This design was run with modified .lib files in place of the original ASAP7 PDK's. Gate delays, capacitances and power were changed (see the excerpt below), so these are not the results of the original ASAP7. The PDK's .lef, .gds and wire RC files are unchanged.

==> config.mk <==
export PLATFORM = asap7
export DESIGN_NAME = ins_fetch
export DESIGN_NICKNAME = d
export VERILOG_FILES = /design/src/rtl/ins_fetch.sv
export SDC_FILE = /design/constraint.sdc
export NUM_CORES = 1
export LEC_CHECK = 0
export BC_NLDM_LIB_FILES = /design/modified/asap7sc7p5t_AO_RVT_FF_nldm_211120.lib /design/modified/asap7sc7p5t_INVBUF_RVT_FF_nldm_220122.lib /design/modified/asap7sc7p5t_OA_RVT_FF_nldm_211120.lib /design/modified/asap7sc7p5t_SIMPLE_RVT_FF_nldm_211120.lib /design/modified/asap7sc7p5t_SEQ_RVT_FF_nldm_220123.lib
export BUFFER_PORTS_ARGS = -buffer_cell BUFx2_ASAP7_75t_R
export CAP_MARGIN = 15
export CORE_UTILIZATION = 50
export CORNER = BC
export CTS_CLUSTER_DIAMETER = 10
export DETAILED_ROUTE_END_ITERATION = 7
export PLACE_DENSITY = 0.8
export SETUP_SLACK_MARGIN = 15.0
export SLEW_MARGIN = 25
export SYNTH_ARGS = -nofsm -noshare
export SYNTH_HDL_FRONTEND = slang
export SYNTH_SLANG_ARGS = --single-unit
==> constraint.sdc <==
# times in ps, capacitances in fF
create_clock -name clk -period 170 [get_ports clk]
set_clock_uncertainty 10 [all_clocks]
set_input_delay 0 -clock clk [delete_from_list [all_inputs] [get_ports clk]]
set_output_delay 0 -clock clk [all_outputs]
set_load 2 [all_outputs]
==> src/rtl/ins_fetch.sv <==
// Instruction fetch stage: PC sequencing, req/ack fetch from program memory,
// and opcode/operand split of each 8-bit instruction word.
module ins_fetch #(
  parameter int unsigned   AW        = 8,
  parameter logic [AW-1:0] RESET_PC  = '0,
  parameter logic [3:0]    NOP_CODE  = 4'hE,
  parameter logic [3:0]    HALT_CODE = 4'hF
) (
  input  logic          clk,
  input  logic          rst_n,
  output logic [AW-1:0] mem_addr,
  output logic          mem_req,
  input  logic          mem_ack,
  input  logic [7:0]    mem_data,
  input  logic          jump,
  input  logic [AW-1:0] jump_addr,
  output logic [3:0]    ins,
  output logic [3:0]    operand,
  output logic          ins_valid,
  output logic [AW-1:0] pc,
  output logic          halted
);

  typedef enum logic [1:0] {
    IDLE,
    REQ,
    EXEC,
    HALT
  } state_t;

  state_t        state;
  state_t        state_nxt;
  logic [AW-1:0] pc_q;
  logic [AW-1:0] pc_nxt;
  logic [7:0]    ir;
  logic [7:0]    ir_nxt;

  always_ff @(posedge clk or negedge rst_n) begin
    if (!rst_n) begin
      state <= IDLE;
      pc_q  <= RESET_PC;
      ir    <= {NOP_CODE, 4'h0};
    end else begin
      state <= state_nxt;
      pc_q  <= pc_nxt;
      ir    <= ir_nxt;
    end
  end

  always_comb begin
    state_nxt = state;
    pc_nxt    = pc_q;
    ir_nxt    = ir;
    unique case (state)
      IDLE: state_nxt = REQ;
      REQ: begin
        if (mem_ack) begin
          ir_nxt    = mem_data;
          pc_nxt    = pc_q + AW'(1);
          state_nxt = EXEC;
        end
      end
      EXEC: begin
        // a jump overrides the increment taken on the fetch edge
        if (jump) pc_nxt = jump_addr;
        if (ir[7:4] == HALT_CODE) state_nxt = HALT;
        else state_nxt = REQ;
      end
      HALT: state_nxt = HALT;
      default: state_nxt = IDLE;
    endcase
  end

  // outputs decode registered state only; no input-to-output paths
  assign mem_req   = (state == REQ);
  assign mem_addr  = pc_q;
  assign pc        = pc_q;
  assign ins_valid = (state == EXEC);
  assign halted    = (state == HALT);
  assign ins       = ins_valid ? ir[7:4] : NOP_CODE;
  assign operand   = ins_valid ? ir[3:0] : 4'h0;

endmodule

==> asap7_excerpts/config.mk <==
# Excerpt of asap7/config.mk
# The design's config.mk overrides what is set with ?=.
export DONT_USE_CELLS          = *x1p*_ASAP7* *xp*_ASAP7*
export DONT_USE_CELLS          += SDF* ICG*
export PLACE_DENSITY ?= 0.60
export MIN_ROUTING_LAYER       ?= M2
export MIN_CLK_ROUTING_LAYER   ?= M4
export MAX_ROUTING_LAYER       ?= M7
==> asap7_excerpts/tech.lef <==
# Excerpt of asap7/lef/asap7_tech_1x_201209.lef
LAYER M1
  TYPE ROUTING ;
  DIRECTION VERTICAL ;
  PITCH 0.036 ;
  WIDTH 0.018 ;
END M1
LAYER M2
  TYPE ROUTING ;
  DIRECTION HORIZONTAL ;
  WIDTH 0.018 ;
  PITCH 0.045 0.036 ;
END M2
LAYER M3
  TYPE ROUTING ;
  DIRECTION VERTICAL ;
  PITCH 0.036 ;
  WIDTH 0.018 ;
END M3
LAYER M4
  TYPE ROUTING ;
  DIRECTION HORIZONTAL ;
  PITCH 0.048 ;
  WIDTH 0.024 ;
END M4
LAYER M5
  TYPE ROUTING ;
  DIRECTION VERTICAL ;
  PITCH 0.048 ;
  WIDTH 0.024 ;
END M5
LAYER M6
  TYPE ROUTING ;
  DIRECTION HORIZONTAL ;
  PITCH 0.064 ;
  WIDTH 0.032 ;
END M6
LAYER M7
  TYPE ROUTING ;
  DIRECTION VERTICAL ;
  PITCH 0.064 ;
  WIDTH 0.032 ;
  TYPE ROUTING ;
  DIRECTION VERTICAL ;
END M7
# Excerpt of asap7/lef/asap7sc7p5t_28_R_1x_220121a.lef
SITE asap7sc7p5t
  CLASS CORE ;
  SIZE 0.054 BY 0.270 ;
END asap7sc7p5t
==> asap7_excerpts/setRC.tcl <==
# Excerpt of asap7/setRC.tcl
# Resistance in kohm and capacitance in fF, per um of wire. Final timing uses extracted values instead.
set_layer_rc -layer M2 -resistance 4.62311E-02 -capacitance 1.84542E-01
set_layer_rc -layer M3 -resistance 3.63251E-02 -capacitance 1.53955E-01
set_layer_rc -layer M4 -resistance 2.03083E-02 -capacitance 1.89434E-01
set_layer_rc -layer M5 -resistance 1.93005E-02 -capacitance 1.71593E-01
set_layer_rc -layer M6 -resistance 1.18619E-02 -capacitance 1.76146E-01
set_layer_rc -layer M7 -resistance 1.25311E-02 -capacitance 1.47030E-01
set_wire_rc -signal -resistance 3.23151E-02 -capacitance 1.73323E-01
set_wire_rc -clock -resistance 5.13971E-02 -capacitance 1.44549E-01
==> asap7_excerpts/modified/cells.lib <==
/* modified .lib (not the original values) */
/* An excerpt, not the whole library; the values are the modified ones that the flow read. Cells:
   for some kinds of gate, the type with the most total area after synthesis (run 1). Some cells of
   the worst setup path after layout (run 1) are included. Delay tables are given for some arcs of
   that path, cut to the rows and columns near its slews and loads. Of an arc's conditions, only
   those that set its delay on the path are kept. The other tables are samples, cut to their first
   index points. Units and nominal conditions, the same in each file, are given once. Everything
   else is left out. */
/* /design/modified/asap7sc7p5t_AO_RVT_FF_nldm_211120.lib (modified) */
library (asap7sc7p5t_AO_RVT_FF_nldm_211120) {
  delay_model : table_lookup;
  capacitive_load_unit (1,ff);
  leakage_power_unit : "1pW";
  time_unit : "1ps";
  voltage_unit : "1V";
  input_threshold_pct_fall : 50;
  input_threshold_pct_rise : 50;
  nom_voltage : 0.77;
  output_threshold_pct_fall : 50;
  output_threshold_pct_rise : 50;
  slew_lower_threshold_pct_fall : 10;
  slew_lower_threshold_pct_rise : 10;
  slew_upper_threshold_pct_fall : 90;
  slew_upper_threshold_pct_rise : 90;
  lu_table_template (delay_template_7x7_x1) {
    variable_1 : input_net_transition;
    variable_2 : total_output_net_capacitance;
  }
  power_lut_template (power_template_7x7_x1) {
    variable_1 : input_transition_time;
    variable_2 : total_output_net_capacitance;
  }
  cell (AO21x1_ASAP7_75t_R) {
    area : 0.08748;
    leakage_power () {
      value : 82.0151;
    }
    pin (Y) {
      direction : output;
      function : "(A1 * A2) + (B)";
      timing () {
        related_pin : "A1";
        timing_sense : positive_unate;
        timing_type : combinational;
        cell_rise (delay_template_7x7_x1) {
          index_1 ("5, 10");
          index_2 ("0.72, 1.44, 2.88");
          values ( \
            "11.075, 13.118, 16.7775", \
            "11.8635, 13.91, 17.5646" \
          );
        }
      }
      internal_power () {
        related_pin : "B";
        when : "(!A1 * !A2)";
        rise_power (power_template_7x7_x1) {
          index_1 ("5, 10, 20");
          index_2 ("0.72, 1.44, 2.88");
          values ( \
            "0.151967, 0.159116, 0.165316", \
            "0.14467, 0.150553, 0.15697", \
            "0.140398, 0.14573, 0.152507" \
          );
        }
      }
    }
    pin (A1) {
      direction : input;
      capacitance : 0.483606;
      rise_capacitance : 0.483606;
      fall_capacitance : 0.477046;
    }
    pin (A2) {
      direction : input;
      capacitance : 0.494655;
      rise_capacitance : 0.494655;
      fall_capacitance : 0.494521;
    }
    pin (B) {
      direction : input;
      capacitance : 0.494881;
      rise_capacitance : 0.488918;
      fall_capacitance : 0.494881;
    }
  }
}
/* /design/modified/asap7sc7p5t_INVBUF_RVT_FF_nldm_220122.lib (modified) */
library (asap7sc7p5t_INVBUF_RVT_FF_nldm_211120) {
  lu_table_template (delay_template_7x7_x1) {
    variable_1 : input_net_transition;
    variable_2 : total_output_net_capacitance;
  }
  cell (BUFx2_ASAP7_75t_R) {
    area : 0.0729;
    leakage_power () {
      value : 83.4995;
    }
    pin (Y) {
      direction : output;
      function : "A";
      timing () {
        related_pin : "A";
        timing_sense : positive_unate;
        timing_type : combinational;
        cell_rise (delay_template_7x7_x1) {
          index_1 ("5, 10, 20");
          index_2 ("1.44, 2.88");
          values ( \
            "10.908, 12.8739", \
            "12.2188, 14.1796", \
            "14.5415, 16.4902" \
          );
        }
      }
    }
    pin (A) {
      direction : input;
      capacitance : 0.530879;
      rise_capacitance : 0.530879;
      fall_capacitance : 0.53057;
    }
  }
  cell (INVx1_ASAP7_75t_R) {
    area : 0.04374;
    leakage_power () {
      value : 37.5086;
    }
    pin (Y) {
      direction : output;
      function : "!A";
      timing () {
        related_pin : "A";
        timing_sense : negative_unate;
        timing_type : combinational;
        cell_rise (delay_template_7x7_x1) {
          index_1 ("5, 10");
          index_2 ("0.72, 1.44, 2.88");
          values ( \
            "3.4492, 4.76071, 7.32886", \
            "4.43076, 5.87751, 8.43409" \
          );
        }
      }
    }
    pin (A) {
      direction : input;
      capacitance : 0.608507;
      rise_capacitance : 0.608473;
      fall_capacitance : 0.608507;
    }
  }
}
/* /design/modified/asap7sc7p5t_OA_RVT_FF_nldm_211120.lib (modified) */
library (asap7sc7p5t_OA_RVT_FF_nldm_211120) {
  lu_table_template (delay_template_7x7_x1) {
    variable_1 : input_net_transition;
    variable_2 : total_output_net_capacitance;
  }
  cell (OA33x2_ASAP7_75t_R) {
    area : 0.1458;
    pin (Y) {
      direction : output;
      function : "(A1 * B1) + (A1 * B2) + (A1 * B3) + (A2 * B1) + (A2 * B2) + (A2 * B3) + (A3 * B1) + (A3 * B2) + (A3 * B3)";
      timing () {
        related_pin : "B2";
        timing_sense : positive_unate;
        timing_type : combinational;
        when : "(A1 * !A2 * !A3 * !B1 * !B3)";
        cell_fall (delay_template_7x7_x1) {
          index_1 ("10, 20");
          index_2 ("1.44, 2.88");
          values ( \
            "30.7359, 34.5343", \
            "33.2375, 37.0295" \
          );
        }
      }
    }
    pin (A1) {
      direction : input;
      capacitance : 0.410757;
      rise_capacitance : 0.410113;
      fall_capacitance : 0.410757;
    }
    pin (A2) {
      direction : input;
      capacitance : 0.390079;
      rise_capacitance : 0.389181;
      fall_capacitance : 0.390079;
    }
    pin (A3) {
      direction : input;
      capacitance : 0.435615;
      rise_capacitance : 0.435615;
      fall_capacitance : 0.430515;
    }
    pin (B1) {
      direction : input;
      capacitance : 0.435114;
      rise_capacitance : 0.429745;
      fall_capacitance : 0.435114;
    }
    pin (B2) {
      direction : input;
      capacitance : 0.421323;
      rise_capacitance : 0.415909;
      fall_capacitance : 0.421323;
    }
    pin (B3) {
      direction : input;
      capacitance : 0.460708;
      rise_capacitance : 0.460708;
      fall_capacitance : 0.460486;
    }
  }
  cell (OAI22x1_ASAP7_75t_R) {
    area : 0.1458;
    leakage_power () {
      value : 93.6608;
    }
    pin (Y) {
      direction : output;
      function : "(!A1 * !A2) + (!B1 * !B2)";
      timing () {
        related_pin : "B2";
        timing_sense : negative_unate;
        timing_type : combinational;
        when : "(A1 * A2 * !B1)";
        cell_rise (delay_template_7x7_x1) {
          index_1 ("10, 20");
          index_2 ("0.72, 1.44");
          values ( \
            "12.1531, 14.3226", \
            "15.3902, 17.9194" \
          );
        }
      }
    }
    pin (A1) {
      direction : input;
      capacitance : 0.850324;
      rise_capacitance : 0.838716;
      fall_capacitance : 0.850324;
    }
    pin (A2) {
      direction : input;
      capacitance : 0.947985;
      rise_capacitance : 0.947985;
      fall_capacitance : 0.947303;
    }
    pin (B1) {
      direction : input;
      capacitance : 0.784117;
      rise_capacitance : 0.783137;
      fall_capacitance : 0.784117;
    }
    pin (B2) {
      direction : input;
      capacitance : 0.886975;
      rise_capacitance : 0.886975;
      fall_capacitance : 0.875295;
    }
  }
}
/* /design/modified/asap7sc7p5t_SIMPLE_RVT_FF_nldm_211120.lib (modified) */
library (asap7sc7p5t_SIMPLE_RVT_FF_nldm_250407) {
  lu_table_template (delay_template_7x7) {
    variable_1 : input_net_transition;
    variable_2 : total_output_net_capacitance;
  }
  power_lut_template (power_template_7x7) {
    variable_1 : input_transition_time;
    variable_2 : total_output_net_capacitance;
  }
  cell (AND3x1_ASAP7_75t_R) {
    area : 0.08748;
    cell_leakage_power : 89.6304;
    leakage_power () {
      value : 89.6304;
    }
    pin (Y) {
      direction : output;
      function : "(A * B * C)";
      timing () {
        related_pin : "A";
        timing_sense : positive_unate;
        timing_type : combinational;
        cell_rise (delay_template_7x7) {
          index_1 ("5, 10, 20");
          index_2 ("0.72, 1.44");
          values ( \
            "16.3551, 19.0132", \
            "17.659, 20.3023", \
            "20.2435, 22.9007" \
          );
        }
      }
    }
    pin (A) {
      direction : input;
      capacitance : 0.444259;
      rise_capacitance : 0.443647;
      fall_capacitance : 0.444259;
    }
    pin (B) {
      direction : input;
      capacitance : 0.416464;
      rise_capacitance : 0.416464;
      fall_capacitance : 0.408868;
    }
    pin (C) {
      direction : input;
      capacitance : 0.438884;
      rise_capacitance : 0.438884;
      fall_capacitance : 0.430765;
    }
  }
  cell (NAND2x1_ASAP7_75t_R) {
    area : 0.08748;
    cell_leakage_power : 50.3857;
    leakage_power () {
      value : 50.3857;
    }
    pin (Y) {
      direction : output;
      function : "(!A) + (!B)";
      timing () {
        related_pin : "A";
        timing_sense : negative_unate;
        timing_type : combinational;
        cell_rise (delay_template_7x7) {
          index_1 ("5, 10");
          index_2 ("0.72, 1.44");
          values ( \
            "8.45288, 10.6353", \
            "10.2394, 12.4349" \
          );
        }
      }
    }
    pin (A) {
      direction : input;
      capacitance : 0.992662;
      rise_capacitance : 0.992662;
      fall_capacitance : 0.961685;
    }
    pin (B) {
      direction : input;
      capacitance : 0.994106;
      rise_capacitance : 0.992625;
      fall_capacitance : 0.994106;
    }
  }
  cell (NOR2x1_ASAP7_75t_R) {
    area : 0.08748;
    cell_leakage_power : 32.5698;
    leakage_power () {
      value : 32.5698;
    }
    pin (Y) {
      direction : output;
      function : "(!A * !B)";
      timing () {
        related_pin : "A";
        timing_sense : negative_unate;
        timing_type : combinational;
        cell_rise (delay_template_7x7) {
          index_1 ("5, 10, 20");
          index_2 ("0.72, 1.44");
          values ( \
            "4.11866, 5.26536", \
            "4.85846, 6.04176", \
            "5.81156, 7.22238" \
          );
        }
      }
      internal_power () {
        related_pin : "B";
        rise_power (power_template_7x7) {
          index_1 ("5, 10");
          index_2 ("0.72, 1.44, 2.88");
          values ( \
            "0.407944, 0.417372, 0.424954", \
            "0.397462, 0.40528, 0.415584" \
          );
        }
      }
    }
    pin (A) {
      direction : input;
      capacitance : 0.860658;
      rise_capacitance : 0.831673;
      fall_capacitance : 0.860658;
    }
    pin (B) {
      direction : input;
      capacitance : 0.87231;
      rise_capacitance : 0.87231;
      fall_capacitance : 0.870762;
    }
  }
  cell (OR3x1_ASAP7_75t_R) {
    area : 0.08748;
    cell_leakage_power : 45.1402;
    leakage_power () {
      value : 45.1402;
    }
    pin (Y) {
      direction : output;
      function : "(A) + (B) + (C)";
    }
    pin (A) {
      direction : input;
      capacitance : 0.568715;
      rise_capacitance : 0.568715;
      fall_capacitance : 0.567646;
    }
    pin (B) {
      direction : input;
      capacitance : 0.533473;
      rise_capacitance : 0.52327;
      fall_capacitance : 0.533473;
    }
    pin (C) {
      direction : input;
      capacitance : 0.562253;
      rise_capacitance : 0.550852;
      fall_capacitance : 0.562253;
    }
  }
  cell (OR4x1_ASAP7_75t_R) {
    area : 0.10206;
    pin (Y) {
      direction : output;
      function : "(A) + (B) + (C) + (D)";
      timing () {
        related_pin : "C";
        timing_sense : positive_unate;
        timing_type : combinational;
        cell_fall (delay_template_7x7) {
          index_1 ("10, 20");
          index_2 ("1.44, 2.88");
          values ( \
            "25.8961, 30.1349", \
            "27.4832, 31.7222" \
          );
        }
      }
    }
    pin (A) {
      direction : input;
      capacitance : 0.571529;
      rise_capacitance : 0.571529;
      fall_capacitance : 0.570181;
    }
    pin (B) {
      direction : input;
      capacitance : 0.533871;
      rise_capacitance : 0.523865;
      fall_capacitance : 0.533871;
    }
    pin (C) {
      direction : input;
      capacitance : 0.532731;
      rise_capacitance : 0.521709;
      fall_capacitance : 0.532731;
    }
    pin (D) {
      direction : input;
      capacitance : 0.548485;
      rise_capacitance : 0.536503;
      fall_capacitance : 0.548485;
    }
  }
  cell (TIEHIx1_ASAP7_75t_R) {
    area : 0.04374;
    cell_leakage_power : 0.717822;
    leakage_power () {
      value : 0.717822;
    }
    pin (H) {
      direction : output;
      function : "1";
    }
  }
}
/* /design/modified/asap7sc7p5t_SEQ_RVT_FF_nldm_220123.lib (modified) */
library (asap7sc7p5t_SEQ_RVT_FF_nldm_220123) {
  lu_table_template (delay_template_7x7) {
    variable_1 : input_net_transition;
    variable_2 : total_output_net_capacitance;
  }
  power_lut_template (passive_power_template_7x1) {
    variable_1 : input_transition_time;
  }
  cell (DFFASRHQNx1_ASAP7_75t_R) {
    area : 0.37908;
    leakage_power () {
      value : 188.764;
    }
    pin (QN) {
      direction : output;
      function : "IQN";
      timing () {
        related_pin : "CLK";
        timing_sense : non_unate;
        timing_type : rising_edge;
        cell_fall (delay_template_7x7) {
          index_1 ("5, 10, 20");
          index_2 ("0.72, 1.44, 2.88");
          values ( \
            "32.8702, 36.3966, 42.0809", \
            "34.2491, 37.7801, 43.465", \
            "36.7711, 40.2965, 45.9892" \
          );
        }
      }
    }
    pin (CLK) {
      direction : input;
      capacitance : 0.483026;
      rise_capacitance : 0.483026;
      fall_capacitance : 0.48284;
      internal_power () {
        when : "(!D * !RESETN * !SETN * !QN)";
        rise_power (passive_power_template_7x1) {
          index_1 ("5, 10");
          values ( \
            "0.36126, 0.356033" \
          );
        }
      }
    }
    pin (D) {
      direction : input;
      capacitance : 0.598492;
      rise_capacitance : 0.598492;
      fall_capacitance : 0.595691;
    }
    pin (RESETN) {
      direction : input;
      capacitance : 0.770793;
      rise_capacitance : 0.770793;
      fall_capacitance : 0.768291;
    }
    pin (SETN) {
      direction : input;
      capacitance : 1.11788;
      rise_capacitance : 1.11563;
      fall_capacitance : 1.11788;
    }
    ff (IQN,IQNN) {
      clear : "!SETN";
      clocked_on : "CLK";
      next_state : "!D";
      preset : "!RESETN";
    }
  }
}
The following results are with the modified .lib, not the original.
Word-level counts from Yosys, hierarchy flattened --
Index checks and enable logic that the tools add are counted. W data, S select, Z words.
Word-level totals: latch bits 0, register bits after elaboration 18, bits in writable memories 0, output and inout port bits 27, memory bits (read-only) 0, memories 0
Cells by class: reduce and logical (&&, ||, !) cells 4, order comparisons 0, div/mod/pow operators 0, bitwise operators 0, $mul 0, equality and inequality tests 6, shifts and indexed selects 0, add/subtract/negate cells 1, mux-type cells 8
Operators with widths (count):
- $mux W8 | 2
- $pmux W8 S2 | 1
- $add A8 B1 Y8 const B | 1
- $mux W4 | 2
- $pmux W2 S4 | 1
- $eq A2 B2 Y1 const B | 2
- $eq A4 B4 Y1 const B | 1
- $mux W2 | 2
- $reduce_and A3 Y1 | 1
- $eq A2 B1 Y1 const B | 1
- $logic_not A2 Y1 | 1
- $ne A2 B1 Y1 const B | 1
- $ne A2 B2 Y1 const B | 1
- $reduce_and A2 Y1 | 1
- $reduce_bool A2 Y1 | 1

Logic depth before layout (Yosys ltp) --
Gate-level depths: netlist (run 1).
depth after elaboration 3, gate-level depth with buffers 7, mapped depth without buffers 5

Least setup slack after synthesis (run 1) --
OpenSTA, ideal clock, no wires.
path type reg-to-reg, start reg pc_q[1] (netlist: mem_addr[1]), end reg pc_q[7] (netlist: mem_addr[7]), required time 146.0 ps, path buffers 0, arrival time 139.3 ps, path slack 6.6 ps, stages on the path, launching flop included 5, cell sequence DFFASRHQNx1 OR4x1 OR3x1 OA33x2 OAI22x1
Between the ends: word-level cells in the longest chain between the ends 3
Ends and longest elaborated chain:
- start, declared | line 33 | logic [AW-1:0] pc_q;
- start signal, assigned | line 45 | pc_q <= pc_nxt;
- $add A8 B1 Y8 | line 59 | pc_nxt = pc_q + AW'(1);
- $mux W8 | line 57 | if (mem_ack) begin
- $pmux W8 S2 | line 54 | unique case (state)
No other way between the ends. The select of a mux whose other input is x is not followed. A chain may end at the register's enable or synchronous reset.

Final worst setup path (run 1) --
start reg pc_q[2] (netlist: mem_addr[2]), end reg pc_q[7] (netlist: mem_addr[7])
Same word-level chain as after synthesis.

The excerpt's cells in the synthesized netlist (run 1) --
Instances and area:
- DFFASRHQNx1 | count 18, total area 6.823 um^2
- NOR2x1 | count 17, total area 1.487 um^2
- AO21x1 | count 10, total area 0.875 um^2
- OAI22x1 | count 6, total area 0.875 um^2
- BUFx2 | count 11, total area 0.802 um^2
- INVx1 | count 15, total area 0.656 um^2
- AND3x1 | count 4, total area 0.350 um^2
- NAND2x1 | count 4, total area 0.350 um^2
- OR3x1 | count 3, total area 0.262 um^2
- OA33x2 | count 1, total area 0.146 um^2
- OR4x1 | count 1, total area 0.102 um^2
- TIEHIx1 | count 1, total area 0.044 um^2
- other types (20) | count 31, total area 3.849 um^2
- total | count 122, total area 16.621 um^2

Slew, load and delay along the final worst setup path (run 1) --
Loads are pin plus wire capacitance. Wire resistance can move a delay away from a plain table lookup.
Launch: path type reg-to-reg, launch clock arrival 27.9 ps
Arc by arc:
- DFFASRHQNx1 | arc CLK->QN, edges rise->fall, wire delay to the input 0.0 ps, slew at the input 19.7 ps, load 1.41 fF, cell delay 40.0 ps, output arrival 67.9 ps
- OR4x1 | arc C->Y, edges fall->fall, wire delay to the input 0.1 ps, slew at the input 17.0 ps, load 2.06 fF, cell delay 28.7 ps, output arrival 96.7 ps
- OR3x1 | arc B->Y, edges fall->fall, wire delay to the input 0.4 ps, slew at the input 15.6 ps, load 1.27 fF, cell delay 21.1 ps, output arrival 118.1 ps
- OA33x2 | arc B2->Y, edges fall->fall, wire delay to the input 0.1 ps, slew at the input 10.5 ps, load 0.96 fF, cell delay 29.6 ps, output arrival 147.8 ps
- OAI22x1 | arc B2->Y, edges fall->rise, wire delay to the input 0.1 ps, slew at the input 12.1 ps, load 0.65 fF, cell delay 12.6 ps, output arrival 160.5 ps
End of the path: arrival time 160.5 ps, required time 176.2 ps, path slack 15.7 ps

The following results are with the modified .lib, not the original.
==> flow_metrics.env, run 1 <==
export IMPL_vias=1607
export IMPL_crit_required_ps=176
export IMPL_fmax_mhz=6480
export IMPL_period_needed_ps=154.3
export IMPL_wire_per_inst_um=1.533
export IMPL_finalSetupTns_ps=0
export IMPL_ys_seq_elements=18
export IMPL_drc=0
export IMPL_cts_root_buf="BUFx2"
export IMPL_drt_wl_total_um=443
export IMPL_r2r_end="mem_addr[7]"
export IMPL_port_buffers=46
export IMPL_core_um2=32.46
export IMPL_timing_final_crit_share_pct=90.78
export IMPL_critPathLaunchType="flip-flop"
export IMPL_p_per_area_nw_per_um2=32850
export IMPL_syn_area_per_cell_um2=0.1362
export IMPL_crit_chain="OR4x1 -> OR3x1 -> OA33x2 -> OAI22x1"
export IMPL_ios=47
export IMPL_tightestPinTransition_ps=53.67
export IMPL_die_w_um=7.765
export IMPL_cp_arrival_ps=161
export IMPL_antenna_cells=0
export IMPL_drive_gt1_share_pct=58.30
export IMPL_syn_to_final_growth_pct=60.97
export IMPL_critPathSlowestCell="DFFASRHQNx1"
export IMPL_die_y_um=7.765
export IMPL_first_global_vias=1598
export IMPL_holdPathEnd="mem_addr[5]"
export IMPL_ant_nets=0
export IMPL_final_util_pct=82.43
export IMPL_maxSlewHeadroom_pct=83.23
export IMPL_cts_made_buffers=3
export IMPL_slew_viol_final=0
export IMPL_clock_latency_ps=28
export IMPL_power_leakage_uw=0.01402
export IMPL_clkTransAtPathRegs_ps=20
export IMPL_hold_path_depth=6
export IMPL_final_nets=268
export IMPL_peakVddDrop_v=0.02229
export IMPL_hold_path_class="in -> reg"
export IMPL_grt_pass1_wl_um=725
export IMPL_clock_path_buffers=2
export IMPL_overflow=0
export IMPL_ys_seq_area_share_pct=41.05
export IMPL_maxCapViolations=0
export IMPL_yosysUniqueCellTypes=32
export IMPL_num_fill_cells=131
export IMPL_status="finished, final reports clean"
export IMPL_slowest_delay_ps=40
export IMPL_dr_first_iter_drc_count=19
export IMPL_rr_worst_depth=4
export IMPL_grtUsageTotal_pct=9.445
export IMPL_syn_inst=122
export IMPL_htreeDepth=1
export IMPL_cts_tree="done"
export IMPL_gp_congestion=0.4922
export IMPL_row_count=21
export IMPL_dp_hpwl_um=271.9
export IMPL_syn_area_um2=16.62
export IMPL_cts_sinks=18
export IMPL_rsz0062_at_grt="yes"
export IMPL_end_kind="flip-flop"
export IMPL_drt_pass1_iter_count=2
export IMPL_dieArea_um2=60.30
export IMPL_reg2reg_slack_ps=16
export IMPL_yosys_warnings=1
export IMPL_start_util_pct=51.21
export IMPL_setup_viol=0
export IMPL_grt_max_degree=19
export IMPL_crit_type="reg -> reg"
export IMPL_r2r_start="mem_addr[2]"
export IMPL_viasPerCell=5.561
export IMPL_final_hold_viol_count=0
export IMPL_worst_path_max_fanout=2
export IMPL_hold_start="jump_addr[5]"
[cell type report]
cell class | instances | area [um2] | area share (%)
timing repair buffer | 120 | 9.040 | 33.79
multi-input combinational | 70 | 7.713 | 28.83
sequential | 18 | 6.823 | 25.50
tap | 42 | 1.225 | 4.578
inverter | 17 | 0.8311 | 3.106
tie | 18 | 0.7873 | 2.943
clock buffer | 4 | 0.3353 | 1.253
[cell usage after synthesis]
master	instances	area, um2
OR5x1	1	0.1166
DFFASRHQNx1	18	6.823
AO211x2	1	0.2333
NAND2x2	1	0.1458
AO32x1	1	0.1166
AOI221x1	1	0.2041
AND4x1	1	0.1021
OR3x1	3	0.2624
OA211x2	1	0.1166
OAI22x1	6	0.8748
BUFx6f	2	0.2916
INVx2	1	0.05832
NAND2x1	4	0.3499
NOR2x1	17	1.487
AO21x1	10	0.8748
AND2x2	2	0.1750
INVx3	1	0.07290
OA22x2	4	0.5832
AO22x1	1	0.1312
AND3x1	4	0.3499
AOI21x1	1	0.1166
OA21x2	4	0.4082
OR2x2	1	0.08748
BUFx4f	1	0.1166
BUFx3	2	0.1750
OR4x1	1	0.1021
NOR3x1	1	0.1604
OA33x2	1	0.1458
AOI22x1	3	0.4374
TIEHIx1	1	0.04374
BUFx2	11	0.8019
INVx1	15	0.6561
[flip-flops by register name, summed over array words and instances, names as in the netlist]
signal,cells
ir,8
mem_addr,8
state,2
[layout by cell type, fill, tap and decap left out, types with 2 or more instances in the layout]
master       count
BUFx2          105
DFFASRHQNx1     18
TIEHIx1         18
NOR2x1          17
BUFx3           17
INVx1           14
AO21x1          10
OAI22x1          6
NAND2x1          4
OA22x2           4
OA21x2           4
INVx3            3
AOI22x1          3
OR3x1            3
AND2x2           2
AND3x1           2
BUFx4f           2
[worst max-delay path: cells and delay by family, from the launching register on]
| family | cells | cell delay (ps) |
|---|---|---|
| simple gates | 2 | 50 |
| compound gates | 2 | 42 |
| flops | 1 | 40 |
[power breakdown]
| part | total, uW | internal (uW) | switching (uW) | leakage (uW) |
|---|---|---|---|---|
| clock | 83.3 | 32.4 | 50.9 | 0.000209 |
| sequential | 335 | 276 | 59.6 | 0.00209 |
| combinational | 460 | 246 | 214 | 0.0117 |
[cells by family (layout without fill, tap and decap cells)]
kind of cell           Yosys count  after routing  share of synthesized area, %
buffers and inverters           33            141                         13.07
other                            1             18                        0.2632
flip-flops                      18             18                         41.05
AO/OA/AOI/OAI                   34             34                         25.53
AND/OR/NAND/NOR                 36             36                         20.09
[metrics by stage]
step           hold WS, ps  power [uW]  worst slack, ps  instances  area, um2
5_1_grt             0.1573       908.1            14.18        289      26.75
2_1_floorplan       -33.21       645.5            7.666        139      17.39
6_report             1.153       878.8            15.67        289      26.75
4_1_cts            0.03154       861.3            17.09        283      26.10
3_5_place_dp        -3.711       745.4            14.27        222      21.53
3_3_place_gp        -3.646       738.7            15.79        222      21.53
[worst max path at each step]
stage | slack (ps) | endpoint | startpoint | depth (start not counted)
3_3_place_gp | 16 | mem_addr[7] | mem_addr[3] | 4
2_1_floorplan | 8 | mem_addr[7] | mem_addr[1] | 4
6_report | 16 | mem_addr[7] | mem_addr[2] | 4
5_1_grt | 14 | mem_addr[7] | mem_addr[2] | 4
4_1_cts | 17 | mem_addr[7] | mem_addr[1] | 4
3_5_place_dp | 14 | mem_addr[2] | state[0] | 4
[metal layers]
| layer | global-route usage, % | wire, um | vias up |
|---|---|---|---|
| M6 | 0 | 0 | 0 |
| M2 | 19.35 | 141 | 801 |
| M7 | 0 | 0 | - |
| M1 | - | - | 635 |
| M4 | 3.641 | 57 | 32 |
| M3 | 19.50 | 214 | 139 |
| M5 | 3.852 | 30 | 0 |
[repair_timing]
| action | CTS | global route |
|---|---|---|
| endpoints found under the setup margin | 5 | 6 |
| gates resized for setup | 2 | 4 |
| pin swaps | 1 | 4 |
| hold endpoints to repair | 35 | 2 |
| hold buffers | 54 | 2 |
| setup buffers | 3 | 4 |
Note: power is estimated with default switching activity, not from simulation.
==> inputs of run 2 (changes only) <==
--- a/config.mk
+++ b/config.mk
@@ -8,11 +8,13 @@
 export BC_NLDM_LIB_FILES = /design/modified/asap7sc7p5t_AO_RVT_FF_nldm_211120.lib /design/modified/asap7sc7p5t_INVBUF_RVT_FF_nldm_220122.lib /design/modified/asap7sc7p5t_OA_RVT_FF_nldm_211120.lib /design/modified/asap7sc7p5t_SIMPLE_RVT_FF_nldm_211120.lib /design/modified/asap7sc7p5t_SEQ_RVT_FF_nldm_220123.lib
 export BUFFER_PORTS_ARGS = -buffer_cell BUFx2_ASAP7_75t_R
 export CAP_MARGIN = 15
-export CORE_UTILIZATION = 50
+export CORE_UTILIZATION = 53
 export CORNER = BC
 export CTS_CLUSTER_DIAMETER = 10
 export DETAILED_ROUTE_END_ITERATION = 7
-export PLACE_DENSITY = 0.8
+export HOLD_SLACK_MARGIN = 2.0
+export PLACE_DENSITY = 0.84
+export REMOVE_ABC_BUFFERS = 1
 export SETUP_SLACK_MARGIN = 15.0
 export SLEW_MARGIN = 25
 export SYNTH_ARGS = -nofsm -noshare
==> constraint.sdc (replaced) <==
# times in ps, capacitances in fF
create_clock -name clk -period 190 [get_ports clk]
set_clock_uncertainty 10 [all_clocks]
set_input_delay 0 -clock clk [delete_from_list [all_inputs] [get_ports clk]]
set_output_delay 0 -clock clk [all_outputs]
set_load 2 [all_outputs]
The following results are with the modified .lib, not the original.
==> run 2 against run 1 <==
  * First-iteration DRC count shrank 16%
  * Cell area shrank 3.2%
  * Flip-flop and latch count is the same
  * Sequential share of layout area grew 0.85 points
  * Die area shrank 4.2%
  * Utilization grew 3.8 points
  * Cell count shrank 3.1%
  * Via count grew 2.4%
  * Largest power group unchanged
  * Count of clock-buffer cells in the layout shrank 1
==> flow_metrics.env, run 2 (synthesis results as in run 1) <==
export IMPL_status="finished, final reports clean"
export IMPL_area_sequential_um2=6.823
export IMPL_grtUsageTotal_pct=10.32
export IMPL_grt_pass1_wl_um=780
export IMPL_final_hold_viol_count=0
export IMPL_tightestPinTransition_ps=52.51
export IMPL_cts_tree="done"
export IMPL_ios=47
export IMPL_cts_made_buffers=3
export IMPL_slew_viol_final=0
export IMPL_crit_required_ps=197
export IMPL_hold_path_class="in -> reg"
export IMPL_syn_to_final_growth_pct=55.79
export IMPL_antenna_cells=0
export IMPL_dp_hpwl_um=280.7
export IMPL_final_cell_area_um2=25.89
export IMPL_num_fill_cells=110
export IMPL_grt_max_degree=19
export IMPL_dieArea_um2=57.76
export IMPL_die_w_um=7.600
export IMPL_p_per_area_nw_per_um2=30340
export IMPL_row_count=20
export IMPL_drive_gt1_share_pct=56.67
export IMPL_cts_sinks=18
export IMPL_drt_pass1_iter_count=4
export IMPL_port_buffers=46
export IMPL_wire_per_inst_um=1.679
export IMPL_timing_final_crit_share_pct=90.79
export IMPL_postPlaceCellArea_um2=21.20
export IMPL_peakVddDrop_v=0.01644
export IMPL_hold_slack_ps=2.930
export IMPL_clkTransAtPathRegs_ps=20
export IMPL_core_um2=30.03
export IMPL_final_nets=262
export IMPL_period_needed_ps=172.5
export IMPL_fmax_mhz=5797
export IMPL_crit_type="reg -> reg"
export IMPL_rsz0062_at_grt="yes"
export IMPL_viasPerCell=5.875
export IMPL_dr_first_iter_drc_count=16
export IMPL_final_common_cell="BUFx2"
export IMPL_maxCapViolations=0
export IMPL_drc=0
export IMPL_power_leakage_uw=0.01313
export IMPL_cp_arrival_ps=180
export IMPL_overflow=0
export IMPL_ant_nets=0
export IMPL_multi_input_area_um2=7.596
export IMPL_clock_path_buffers=2
export IMPL_first_global_vias=1641
export IMPL_layout_common_cells="BUFx2, DFFASRHQNx1, TIEHIx1, NOR2x1, INVx1"
export IMPL_worst_path_max_fanout=9
export IMPL_clock_latency_ps=28
export IMPL_critPathLaunchType="flip-flop"
export IMPL_htreeDepth=1
export IMPL_setup_viol=0
export IMPL_vias=1645
export IMPL_rr_worst_depth=7
export IMPL_finalPower_uw=785.8
export IMPL_cts_root_buf="BUFx2"
export IMPL_die_y_um=7.600
export IMPL_maxSlewHeadroom_pct=83.59
export IMPL_end_kind="flip-flop"
export IMPL_drt_wl_total_um=470
export IMPL_hold_path_depth=5
export IMPL_finalSetupTns_ps=0
export IMPL_gp_congestion=0.5118
export IMPL_start_util_pct=55.34
==> run 2: cell types whose count changed in the layout (fill, tap and decap cells not counted) <==
cell / change
AND3x1: +1
BUFx3: -9
BUFx2: +3
INVx3: -2
BUFx4f: -2
INVx2: +2
BUFx6f: +1
AND3x4: -1
==> run 2: cell type report <==
cell class,count,share of cell area (%)
repair buffers,114,32.83
inverters,17,3.097
well taps,40,4.505
clock buffers,3,0.8446
multi-input cells,70,29.34
flip-flops and latches,18,26.35
tie cells,18,3.041
==> run 2: worst max-delay path, stage by stage, from the launching register on <==
cell and delay [ps]:
DFFASRHQNx1 41, BUFx6f 15, INVx3 5, AND3x2 29, BUFx3 18, NOR2x1 13
OAI22x1 16, BUFx2 13
==> run 2: where the power goes <==
group	internal, uW	leakage, uW	total, uW	switching (uW)
clock	18.5	0.000125	61.2	42.7
combinational	227	0.0109	417	190
sequential	247	0.00209	308	61.1
==> run 2: path summary, 6_finish.rpt <==
| path | startpoint | slack [ps] | to |
|---|---|---|---|
| worst max-delay path | state[0] | 18 | mem_addr[5] |
| worst min-delay path | jump | 3 | mem_addr[0] |
| worst max register to register | state[0] | 18 | mem_addr[5] |
| worst min register to register | mem_addr[7] | 27 | mem_addr[7] |
| max in group asynchronous | rst_n | 138 | ir[5] |
| min in group asynchronous | rst_n | 5 | mem_addr[3] |
==> run 2: metrics by stage <==
step	setup WS [ps]	cells	util (%)
floorplan	-14.43	123	-
global placement	23.94	217	70.58
detailed placement	21.70	217	70.58
CTS	18.45	280	86.12
global route	12.82	280	86.21
finish	17.51	280	86.21
==> run 2: metal layers <==
layer | up-vias | GRT usage (%) | routed length [um]
M7 | - | 0 | 0
M6 | 0 | 0 | 0
M5 | 0 | 1.820 | 9
M4 | 18 | 3.421 | 58
M3 | 159 | 23.45 | 253
M2 | 846 | 21.28 | 148
M1 | 622 | - | -
==> run 2: what timing repair did <==
item	4_1_cts	5_1_grt
endpoints found under the setup margin	3	6
resized for setup	0	2
hold endpoints to repair	35	0
cloned	0	0
hold buffers	59	0
setup buffers	1	0
